--- src/rtl/gj_sequencer.sv ---
// Gauss-Jordan inversion control sequencer.
// Issues probe/swap/norm/elim row commands, one outstanding at a time.
module gj_sequencer #(
  parameter int N  = 5,
  parameter int RW = $clog2(N)
) (
  input  logic          clk,
  input  logic          rst_n,
  input  logic          start,
  output logic          busy,
  output logic          done,
  output logic          singular,
  output logic          cmd_valid,
  input  logic          cmd_ready,
  output logic [1:0]    cmd_op,
  output logic [RW-1:0] cmd_row_a,
  output logic [RW-1:0] cmd_row_b,
  output logic [RW-1:0] cmd_col,
  input  logic          resp_valid,
  input  logic          resp_zero
);

  localparam logic [1:0] OP_PROBE = 2'd0;
  localparam logic [1:0] OP_SWAP  = 2'd1;
  localparam logic [1:0] OP_NORM  = 2'd2;
  localparam logic [1:0] OP_ELIM  = 2'd3;

  localparam logic [RW-1:0] LAST = RW'(N - 1);
  localparam logic [RW-1:0] ZERO = '0;

  typedef enum logic [2:0] {
    S_IDLE,
    S_PROBE,
    S_SWAP,
    S_NORM,
    S_ELIM,
    S_FINISH
  } state_t;

  state_t        state;
  logic [RW-1:0] k;
  logic [RW-1:0] r;
  logic [RW-1:0] i;
  logic          wait_resp;

  logic [RW-1:0] k_inc;
  logic [RW-1:0] r_inc;
  logic [RW-1:0] i_inc;
  logic [RW-1:0] i_nxt;
  logic [RW-1:0] i_first;
  logic          elim_last;

  // Next elimination row skips the pivot row; first one is row 0 unless k is 0.
  assign k_inc     = k + 1'b1;
  assign r_inc     = r + 1'b1;
  assign i_inc     = i + 1'b1;
  assign i_nxt     = (i_inc == k) ? (i + RW'(2)) : i_inc;
  assign i_first   = (k == ZERO) ? RW'(1) : ZERO;
  assign elim_last = (i == LAST) || ((i_inc == k) && (k == LAST));

  // Sequencer FSM with registered command and status outputs.
  always_ff @(posedge clk) begin
    if (!rst_n) begin
      state     <= S_IDLE;
      k         <= '0;
      r         <= '0;
      i         <= '0;
      wait_resp <= 1'b0;
      busy      <= 1'b0;
      done      <= 1'b0;
      singular  <= 1'b0;
      cmd_valid <= 1'b0;
      cmd_op    <= '0;
      cmd_row_a <= '0;
      cmd_row_b <= '0;
      cmd_col   <= '0;
    end else begin
      done <= 1'b0;
      unique case (state)
        S_IDLE: begin
          if (start) begin
            k         <= '0;
            r         <= '0;
            i         <= '0;
            singular  <= 1'b0;
            busy      <= 1'b1;
            cmd_valid <= 1'b1;
            cmd_op    <= OP_PROBE;
            cmd_row_a <= '0;
            cmd_row_b <= '0;
            cmd_col   <= '0;
            state     <= S_PROBE;
          end
        end
        S_FINISH: begin
          state <= S_IDLE;
        end
        default: begin
          if (cmd_valid && cmd_ready) begin
            cmd_valid <= 1'b0;
            wait_resp <= 1'b1;
          end else if (wait_resp && resp_valid) begin
            wait_resp <= 1'b0;
            unique case (state)
              S_PROBE: begin
                if (!resp_zero) begin
                  cmd_valid <= 1'b1;
                  cmd_row_a <= k;
                  cmd_col   <= k;
                  if (r == k) begin
                    cmd_op    <= OP_NORM;
                    cmd_row_b <= '0;
                    state     <= S_NORM;
                  end else begin
                    cmd_op    <= OP_SWAP;
                    cmd_row_b <= r;
                    state     <= S_SWAP;
                  end
                end else if (r != LAST) begin
                  r         <= r_inc;
                  cmd_valid <= 1'b1;
                  cmd_op    <= OP_PROBE;
                  cmd_row_a <= r_inc;
                  cmd_row_b <= '0;
                  cmd_col   <= k;
                end else begin
                  singular  <= 1'b1;
                  done      <= 1'b1;
                  busy      <= 1'b0;
                  cmd_op    <= '0;
                  cmd_row_a <= '0;
                  cmd_row_b <= '0;
                  cmd_col   <= '0;
                  state     <= S_FINISH;
                end
              end
              S_SWAP: begin
                cmd_valid <= 1'b1;
                cmd_op    <= OP_NORM;
                cmd_row_a <= k;
                cmd_row_b <= '0;
                cmd_col   <= k;
                state     <= S_NORM;
              end
              S_NORM: begin
                i         <= i_first;
                cmd_valid <= 1'b1;
                cmd_op    <= OP_ELIM;
                cmd_row_a <= k;
                cmd_row_b <= i_first;
                cmd_col   <= k;
                state     <= S_ELIM;
              end
              S_ELIM: begin
                if (!elim_last) begin
                  i         <= i_nxt;
                  cmd_valid <= 1'b1;
                  cmd_row_b <= i_nxt;
                end else if (k == LAST) begin
                  done      <= 1'b1;
                  busy      <= 1'b0;
                  cmd_op    <= '0;
                  cmd_row_a <= '0;
                  cmd_row_b <= '0;
                  cmd_col   <= '0;
                  state     <= S_FINISH;
                end else begin
                  k         <= k_inc;
                  r         <= k_inc;
                  cmd_valid <= 1'b1;
                  cmd_op    <= OP_PROBE;
                  cmd_row_a <= k_inc;
                  cmd_row_b <= '0;
                  cmd_col   <= k_inc;
                  state     <= S_PROBE;
                end
              end
              default: begin
                state <= S_IDLE;
              end
            endcase
          end
        end
      endcase
    end
  end

endmodule
--- config.mk ---
export PLATFORM = asap7
export DESIGN_NAME = gj_sequencer
export DESIGN_NICKNAME = d
export VERILOG_FILES = /design/src/rtl/gj_sequencer.sv
export SDC_FILE = /design/constraint.sdc
export NUM_CORES = 1
export LEC_CHECK = 0
export BUFFER_PORTS_ARGS = -buffer_cell BUFx2_ASAP7_75t_R
export CAP_MARGIN = 5
export CORE_ASPECT_RATIO = 0.75
export CORE_MARGIN = 0.75
export CORE_UTILIZATION = 59
export CORNER = TC
export CTS_CLUSTER_SIZE = 24
export DETAILED_ROUTE_END_ITERATION = 7
export HOLD_SLACK_MARGIN = 8.0
export PLACE_DENSITY = 0.86
export SKIP_LAST_GASP = 1
export SYNTH_ARGS = -nofsm -noshare
export SYNTH_HDL_FRONTEND = slang
export SYNTH_SLANG_ARGS = --single-unit
--- constraint.sdc ---
# times in ps, capacitances in fF
create_clock -name clk -period 670 [get_ports clk]
set_input_delay 33.5 -clock clk [delete_from_list [all_inputs] [get_ports clk]]
set_output_delay 33.5 -clock clk [all_outputs]
set_load 10 [all_outputs]
==> metrics.log, run 1 <==
[metrics] ratio of cells with drive above 1 in the final layout: 0.391
[metrics] total design power: 0.211 mW
[metrics] synth unique cells: 39
[metrics] leak pwr: 31.6 nW
[metrics] delay of the slowest cell on the worst path: 122 ps
[metrics] Floorplan Core Area: 52.6 um2
[metrics] unrepaired setup endpoints after global routing: no
[metrics] Post-synth top flop: DFFHQNx1
[metrics] synthesized netlist cell count: 269
[metrics] number of top-level pins: 21
[metrics] required time of the critical path: 715 ps
[metrics] final count of pins violating max slew: 0
[metrics] arrival time reported for the critical path endpoint: 424 ps
[metrics] Reg2Reg Launch Point: state[2]
[metrics] combinational fraction of design power: 0.549
[metrics] die height: 7.87 um
[metrics] post-synthesis xor/xnor area fraction: 0.0602
[metrics] part of the total power dissipated in sequential elements: 0.348
[metrics] dominant combinational cell family by area after synthesis: compound AO/OA/AOI/OAI gates
[metrics] number of buffers inserted to repair setup after CTS: 0
[metrics] Final Routed Wirelength: 632 um
[metrics] placed cell areas: 33.0 um2
[metrics] simple-gate share of the synthesized area: 0.261
[metrics] sequential-to-total area share from yosys stat: 0.256
[metrics] number of global-route vias before repair: 2184
[metrics] Remaining Overflow, GRT: 0
[metrics] critical path endpoint category: flop
[metrics] Die X-Extent: 10.0 um
[metrics] root buffer cell: BUFx2
[metrics] post-synthesis average cell area: 0.119 um2
[metrics] cts bufs inserted: 3
[metrics] final-layout setup total negative slack: 0 ps
[metrics] number of buffer cells added on primary ports: 20
[metrics] sum of buffers and inverters on the critical path: 1
[metrics] final cycle utilization of the critical path: 0.565
[metrics] Post-Syn Area: 31.9 um2
[metrics] most common cell after layout, fill and taps aside: INVx1
[metrics] Layout Nets: 286
[metrics] highest attainable clock frequency: 2640 MHz
[metrics] row count: 23
[metrics] final design utilization: 0.636
[metrics] count of maximum capacitance violations: 0
[metrics] CP startpoint kind: flop
[metrics] nets in the synthesized netlist: 275
[metrics] Total GRT Usage: 0.106
[metrics] global-route wire length before repair: 1060 um
[metrics] final setup violation count: 0
[metrics] Post-Layout Inst Area: 33.5 um2
[metrics] worst path cell trace: INVx2 -> AND2x4 -> OA211x2 -> AO21x1 -> OAI22x1 -> AND2x2
[metrics] async set or reset register ratio after synthesis: 0
[metrics] clock-pin slew on the worst setup and hold paths: 52 ps
[metrics] compound-cell area share of the yosys netlist: 0.319
[metrics] fraction of the mapped netlist area in adder cells: 0
[metrics] commonest cells after routing, fill and taps aside: 32 x INVx1, 28 x DFFHQNx1, 26 x BUFx2
[metrics] worst-skew pair later-pin latency: 55 ps
[metrics] top cell family by delay on the critical path: compound AO/OA/AOI/OAI gates
[metrics] DRC viols: 0
[metrics] CTS tree: built
[metrics] final cell count without fillers: 325
[metrics] final critical-path setup slack: 291 ps
[metrics] Slew HR: 0.540
[metrics] Final Hold Violating Endpoints: 0
[metrics] clock network fraction of total power: 0.103
[metrics] buffers from clock root to sink, at most: 2
[metrics] DIE AREA: 78.7 um2
[metrics] Worst IR Drop VDD: 0.00215 V
[metrics] switching part of the total power: 0.447
[metrics] P&R area growth vs syn: 4.88%
[metrics] power density normalized to cell area: 6290 mW/mm2
[metrics] power dissipated by switching net loads: 0.0941 mW
[metrics] final antenna diode count: 0
[metrics] number of iterations in the first detailed-routing pass: 3
[metrics] worst hold path type: in -> reg
[metrics] Critical Path Fanout Max: 18
[metrics] Worst Setup SP: state[2]
[metrics] Internal Dissipation: 0.117 mW
[metrics] clock sink count: 28
[metrics] placement-stage worst setup slack: 302 ps
[metrics] average via count per standard cell: 7.53
[metrics] cell at the slowest stage of the critical path: DFFHQNx1
[metrics] number of placed cells counting well taps: 318
[metrics] maximum number of pins on one net before global-route repair: 30
[metrics] type of the worst setup path: reg -> reg
[metrics] skew final: 5.73 ps
[metrics] Initial Util: 0.607
[metrics] Worst-Margin Slew: 147 ps
[metrics] Hold Crit Start: cmd_ready
[metrics] detailed-placement wirelength estimate: 466 um
[metrics] final critical path time including I/O delays and setup: 379 ps
[metrics] RD Place Congestion: 0.564
[metrics] violation count after the first detailed-routing iteration: 96
[metrics] H-tree lvl count: 1
[metrics] FF+latch count, synth: 28
[metrics] result of the run: completed
[metrics] antenna-violating nets left: 0
[metrics] final hold slack: 19.2 ps
[metrics] wire per inst: 1.94 um
[metrics] number of warnings reported in the yosys synthesis log: 1
[metrics] via count of the routed design: 2447
[timing repair]
action                                 CTS  global route
hold buffers                             3             0
gates resized for setup                  0             0
endpoints found under the hold margin    2             0
[cells in the mapped netlist, types with 2 or more instances]
library cell,number,share of area
INVx1,32,0.044
DFFHQNx1,28,0.26
NAND2x1,21,0.058
OA21x2,20,0.064
AO21x1,19,0.052
AND2x2,18,0.049
AND3x1,15,0.041
NOR2x1,15,0.041
OA211x2,12,0.044
AO32x1,11,0.040
BUFx2,8,0.018
OAI21x1,7,0.026
XOR2x2,7,0.035
AOI21x1,6,0.022
BUFx6f,6,0.027
XNOR2x2,5,0.025
AND2x4,4,0.018
OR2x2,4,0.011
AND4x1,3,0.0096
AO221x1,3,0.014
INVx2,3,0.0055
AND3x2,2,0.0064
AO222x2,2,0.011
BUFx3,2,0.0055
OA31x2,2,0.014
[worst reg2reg max path: cells and delay by family, from the launching register on]
family | cells | stage delay (ps)
and+or+nand+nor | 2 | 68
AOI/OAI and AO/OA | 3 | 129
buffers and inverters | 1 | 50
DFF | 1 | 122
[power groups by stage]
| stage | Clock, mW | Combinational, mW | Sequential, mW |
|---|---|---|---|
| after detailed placement | 0 | 0.113 | 0.0756 |
| after global routing | 0.0232 | 0.121 | 0.0742 |
| after global placement | 0 | 0.113 | 0.0755 |
| after CTS | 0.0220 | 0.114 | 0.0732 |
| final | 0.0217 | 0.116 | 0.0733 |
| after floorplan | 0 | 0.118 | 0.0657 |
[layer usage]
metal / track usage / share of wire / routed length [um] / vias up
M3: 0.204 / 0.46 / 290 / 197
M4: 0.0323 / 0.14 / 89 / 20
M7: 0 / 0 / 0 / -
M5: 0.0149 / 0.019 / 12 / 0
M2: 0.262 / 0.38 / 241 / 1276
M6: 0 / 0 / 0 / 0
M1: - / - / - / 954
[kinds of logic after synthesis]
group / Yosys count
and+or+nand+nor: 89
AOI/OAI and AO/OA: 88
buffers and inverters: 52
DFF: 28
xor gates and xnor gates: 12
[registers in the layout, summed over array words and instances, names as in the netlist, 2 cells and up]
register and count:
cmd_row_b 3, state 3, i 3, k 3, cmd_row_a 3, cmd_op 2, r 3, cmd_col 3
[final cells by class]
type,instances,area [um2]
clock buffer,3,0.219
clock inverter,1,0.0729
fill,289,19.1
inverter,35,1.57
multi-input combinational,189,20.5
sequential,28,8.16
tap,46,1.34
timing repair buffer,23,1.68
[worst paths after layout]
check                      end  slack [ps]  cells after the start
setup / recovery    cmd_col[1]         291                      6
hold / removal       cmd_valid          19                      4
setup reg to reg    cmd_col[1]         291                      6
hold reg to reg   cmd_row_b[1]          66                      2
Note: power is estimated with default switching activity, not from simulation.
==> run 2: changes to the inputs <==
==> constraint.sdc (replaced) <==
# times in ps, capacitances in fF
create_clock -name clk -period 350 [get_ports clk]
set_input_delay 17.5 -clock clk [delete_from_list [all_inputs] [get_ports clk]]
set_output_delay 17.5 -clock clk [all_outputs]
set_load 10 [all_outputs]
==> run 2 against run 1 <==
  * Fmax grew 18%
  * Sequential share of layout area is 0.58 points lower
  * Sequential power grew 86%
  * Largest cell class unchanged
==> metrics.log, run 2 (synthesized netlist as in run 1, its figures left out) <==
[metrics] Worst IR Drop VDD: 0.00422 V
[metrics] Die X-Extent: 10.0 um
[metrics] final design utilization: 0.652
[metrics] worst-skew pair later-pin latency: 55 ps
[metrics] post_cts resized: 0
[metrics] Critical Path Fanout Max: 14
[metrics] result of the run: completed
[metrics] DRC viols: 0
[metrics] leak pwr: 33.2 nW
[metrics] number of iterations in the first detailed-routing pass: 4
[metrics] die height: 7.87 um
[metrics] routed wl M4: 82 um
[metrics] Final Routed Wirelength: 622 um
[metrics] number of global-route vias before repair: 2208
[metrics] H-tree lvl count: 1
[metrics] Layout Nets: 295
[metrics] number of buffer cells added on primary ports: 20
[metrics] M2 Wirelength: 236 um
[metrics] Worst-Margin Slew: 101 ps
[metrics] hold bufs inserted after CTS: 5
[metrics] final antenna diode count: 0
[metrics] buffers from clock root to sink, at most: 2
[metrics] most common cell after layout, fill and taps aside: INVx1
[metrics] maximum number of pins on one net before global-route repair: 30
[metrics] global-route wire length before repair: 1020 um
[metrics] Detail Route M3 WL: 286 um
[metrics] detailed-placement wirelength estimate: 476 um
[metrics] Total GRT Usage: 0.103
[metrics] worst hold path type: in -> reg
[metrics] final critical path time including I/O delays and setup: 320 ps
[metrics] DIE AREA: 78.7 um2
[metrics] ratio of cells with drive above 1 in the final layout: 0.410
[metrics] CTS tree: built
[metrics] Remaining Overflow, GRT: 0
[metrics] wire per inst: 1.86 um
[metrics] row count: 23
[metrics] CP startpoint kind: flop
[metrics] antenna-violating nets left: 0
[metrics] clock-pin slew on the worst setup and hold paths: 51 ps
[metrics] average via count per standard cell: 7.47
[metrics] Final Hold Violating Endpoints: 0
[metrics] final-layout setup total negative slack: 0 ps
[metrics] unrepaired setup endpoints after global routing: no
[metrics] count of maximum capacitance violations: 0
[metrics] RD Place Congestion: 0.552
[metrics] Floorplan Core Area: 52.6 um2
[metrics] Slew HR: 0.684
[metrics] arrival time reported for the critical path endpoint: 365 ps
[metrics] number of buffers inserted to repair setup after CTS: 0
[metrics] commonest cells after routing, fill and taps aside: 32 x INVx1, 28 x DFFHQNx1, 28 x BUFx2
[metrics] clock sink count: 28
[metrics] required time of the critical path: 395 ps
[metrics] critical path endpoint category: flop
[metrics] root buffer cell: BUFx2
[metrics] Initial Util: 0.607
[metrics] cts bufs inserted: 3
[metrics] power density normalized to cell area: 11900 mW/mm2
[metrics] skew final: 5.96 ps
[metrics] type of the worst setup path: reg -> reg
[metrics] P&R area growth vs syn: 7.44%
[metrics] final count of pins violating max slew: 0
[metrics] final cycle utilization of the critical path: 0.915
[metrics] number of top-level pins: 21
[metrics] via count of the routed design: 2495
[metrics] highest attainable clock frequency: 3120 MHz
[metrics] final setup violation count: 0
[metrics] violation count after the first detailed-routing iteration: 83
run 2: cell count changes in the layout (fill, tap and decap cells not counted):
cell / before / now
BUFx3: 0 / 6
BUFx2: 26 / 28
BUFx6f: 0 / 1
run 2: worst paths after layout:
check               startpoint           end  slack (ps)  cells past startpoint
setup reg to reg      state[1]    cmd_col[1]          30                      6
hold / removal           rst_n     cmd_valid           9                      2
hold reg to reg   cmd_row_b[1]  cmd_row_b[1]          67                      2
setup / recovery      state[1]    cmd_col[1]          30                      6
run 2: worst max-delay path: stages (launching register included):
cell	delay (ps)
DFFHQNx1	91
AND2x4	38
AND2x4	27
OA211x2	46
AO21x1	54
OAI22x1	23
AND2x2	24
run 2: layout make-up:
type	count	area (um2)
Clock buffer	3	0.219
Clock inverter	1	0.0729
Fill cell	278	18.3
Inverter	35	1.57
Multi-Input combinational cell	189	20.5
Sequential cell	28	8.16
Tap cell	46	1.34
Timing Repair Buffer	32	2.49
run 2: layer usage:
metal	vias up	GRT usage	share of wire
M1	972	-	-
M3	193	0.193	0.46
M4	20	0.0292	0.13
M7	-	0	0
M5	0	0.0223	0.026
M6	0	0	0
M2	1310	0.255	0.38
run 2: per-stage QoR:
| step | worst slack [ps] | cells | instance area, um2 | power [mW] | hold slack, ps |
|---|---|---|---|---|---|
| floorplan | 71.5 | 269 | 31.9 | 0.352 | 24.4 |
| global route | 25.3 | 334 | 34.3 | 0.422 | 10.4 |
| CTS | 34.2 | 334 | 34.3 | 0.406 | 8.92 |
| detailed placement | 37.7 | 325 | 33.7 | 0.367 | 55.2 |
| global placement | 43.7 | 325 | 33.7 | 0.365 | 54.7 |
| finish | 29.6 | 334 | 34.3 | 0.407 | 8.89 |
run 2: power breakdown:
part | switching, mW | leakage, nW | total, mW | internal (mW)
sequential | 0.0225 | 6.18 | 0.136 | 0.114
combinational | 0.127 | 26.7 | 0.231 | 0.103
clock | 0.0304 | 0.281 | 0.0406 | 0.0102
==> run 3: changes to the inputs <==
--- a/config.mk
+++ b/config.mk
@@ -5,8 +5,8 @@
 export SDC_FILE = /design/constraint.sdc
 export NUM_CORES = 1
 export LEC_CHECK = 0
-export BUFFER_PORTS_ARGS = -buffer_cell BUFx2_ASAP7_75t_R
-export CAP_MARGIN = 5
+export BUFFER_PORTS_ARGS = -buffer_cell BUFx3_ASAP7_75t_R
+export CAP_MARGIN = 20
 export CORE_ASPECT_RATIO = 0.75
 export CORE_MARGIN = 0.75
 export CORE_UTILIZATION = 59
==> run 3 against run 2 <==
  * Combinational power is 3% higher
  * First-iteration DRC count is 25% lower
  * Power increased by 1.4%
  * Final cell count is the same
  * Worst setup slack improved by 1.4 ps
  * Clock skew increased by 0.12 ps
  * Clock power about the same
  * Routed wire length increased by 2.9%
  * Register-to-register slack barely moved
  * Non-clock buffer count unchanged
  * Core utilization up 0.50 points
==> metrics.log, run 3 (synthesized netlist as in run 1, its figures left out) <==
[metrics] result of the run: completed
[metrics] wire per inst: 1.92 um
[metrics] count of maximum capacitance violations: 0
[metrics] part of the total power dissipated in sequential elements: 0.326
[metrics] path depth of the worst reg2reg path: 6
[metrics] Remaining Overflow, GRT: 0
[metrics] Die X-Extent: 10.0 um
[metrics] Detail Route M3 WL: 297 um
[metrics] DRC viols: 0
[metrics] combinational fraction of design power: 0.575
[metrics] unrepaired setup endpoints after global routing: no
[metrics] root buffer cell: BUFx2
[metrics] commonest cells after routing, fill and taps aside: 32 x INVx1, 28 x DFFHQNx1, 24 x BUFx3
[metrics] leak pwr: 34.1 nW
[metrics] required time of the critical path: 395 ps
[metrics] final setup violation count: 0
[metrics] detailed-placement wirelength estimate: 484 um
[metrics] skew final: 6.08 ps
[metrics] final-layout setup total negative slack: 0 ps
[metrics] DIE AREA: 78.7 um2
[metrics] number of global-route vias before repair: 2249
[metrics] cts bufs inserted: 3
[metrics] number of top-level pins: 21
[metrics] Worst-Margin Slew: 106 ps
[metrics] Final Routed Wirelength: 640 um
[metrics] Worst R2R End: cmd_col[1]
[metrics] Hold Crit Start: rst_n
[metrics] maximum number of pins on one net before global-route repair: 30
[metrics] global-route wire length before repair: 1040 um
[metrics] number of buffer cells added on primary ports: 20
[metrics] critical path endpoint category: flop
[metrics] final cycle utilization of the critical path: 0.912
[metrics] die height: 7.87 um
[metrics] most common cell after layout, fill and taps aside: INVx1
[metrics] placement-stage worst setup slack: 39.3 ps
[metrics] buffers from clock root to sink, at most: 2
[metrics] final count of pins violating max slew: 0
[metrics] post_cts resized: 0
[metrics] type of the worst setup path: reg -> reg
[metrics] ratio of cells with drive above 1 in the final layout: 0.410
[metrics] final antenna diode count: 0
[metrics] RD Place Congestion: 0.592
[metrics] final critical path time including I/O delays and setup: 319 ps
[metrics] worst-skew pair later-pin latency: 56 ps
[metrics] switching part of the total power: 0.445
[metrics] Floorplan Core Area: 52.6 um2
[metrics] power dissipated by switching net loads: 0.184 mW
[metrics] clock sink count: 28
[metrics] sink of the worst hold path: k[2]
[metrics] clock network fraction of total power: 0.099
[metrics] Slew HR: 0.668
[metrics] power density normalized to cell area: 11900 mW/mm2
[metrics] hold-critical path depth: 3
[metrics] antenna-violating nets left: 0
[metrics] Layout Nets: 295
[metrics] uppermost layer routed: M5
[metrics] Internal Dissipation: 0.229 mW
[metrics] routed wl M4: 93 um
[metrics] M2 Wirelength: 239 um
[metrics] Register-to-Register Setup Slack: 31 ps
[metrics] Final Hold Violating Endpoints: 0
[metrics] CTS tree: built
[metrics] CP startpoint kind: flop
[metrics] violation count after the first detailed-routing iteration: 62
[metrics] worst hold path type: in -> reg
[metrics] via count of the routed design: 2546
[metrics] Initial Util: 0.607
[metrics] row count: 23
[metrics] final critical-path setup slack: 31.0 ps
[metrics] Worst IR Drop VDD: 0.00406 V
[metrics] clock-pin slew on the worst setup and hold paths: 52 ps
[metrics] Reg2Reg Launch Point: k[2]
[metrics] P&R area growth vs syn: 8.26%
[metrics] Critical Path Fanout Max: 11
[metrics] number of iterations in the first detailed-routing pass: 4
[metrics] H-tree lvl count: 1
[metrics] Total GRT Usage: 0.104
[metrics] average via count per standard cell: 7.62
[metrics] highest attainable clock frequency: 3130 MHz
[metrics] arrival time reported for the critical path endpoint: 364 ps
run 3: worst max-delay path by stage:
stage / from / to / slack [ps] / cells after the start
5_1_grt: k[2] / cmd_col[1] / 25 / 6
4_1_cts: state[1] / cmd_col[1] / 36 / 6
3_5_place_dp: k[2] / cmd_col[1] / 39 / 6
3_3_place_gp: k[2] / cmd_col[1] / 44 / 6
6_report: k[2] / cmd_col[1] / 31 / 6
2_1_floorplan: cmd_valid / state[1] / 71 / 6
run 3: power by group through the flow:
stage               Combinational, mW  Clock [mW]  Sequential, mW
floorplan                       0.226           0           0.126
global placement                0.229           0           0.139
detailed placement              0.230           0           0.139
CTS                             0.234      0.0414           0.134
global route                    0.246      0.0445           0.136
finish                          0.238      0.0408           0.135
run 3: stage by stage:
step | util | cell area, um2 | hold slack (ps) | total power, mW | cells
final | 0.657 | 34.6 | 13.7 | 0.413 | 334
after global routing | 0.657 | 34.6 | 15.1 | 0.426 | 334
after CTS | 0.657 | 34.6 | 13.2 | 0.409 | 334
after detailed placement | 0.642 | 33.8 | 51.7 | 0.369 | 323
after global placement | 0.642 | 33.8 | 51.5 | 0.368 | 323
after floorplan | - | 31.9 | 24.4 | 0.352 | 269
run 3: repair_timing:
item / in CTS / in global routing
setup buffers: 0 / 0
hold endpoints to repair: 23 / 0
hold buffers: 7 / 0
run 3: cell type report:
type	count	area (um2)
Tap cell	46	1.34
Fill cell	277	18.1
Clock inverter	1	0.0729
Sequential cell	28	8.16
Timing Repair Buffer	32	2.76
Clock buffer	3	0.219
Inverter	35	1.57
Multi-Input combinational cell	189	20.5
run 3: worst max-delay path, stage by stage, from the launching register on:
cell	delay [ps]
DFFHQNx1	104
INVx2	28
AND5x1	32
OA211x2	38
AO21x1	55
OAI22x1	23
AND2x2	24
run 3: routing by layer:
metal  track usage  vias up
M4          0.0370       21
M7               0        -
M1               -      972
M3           0.207      217
M6               0        0
M5          0.0126        0
M2           0.245     1336
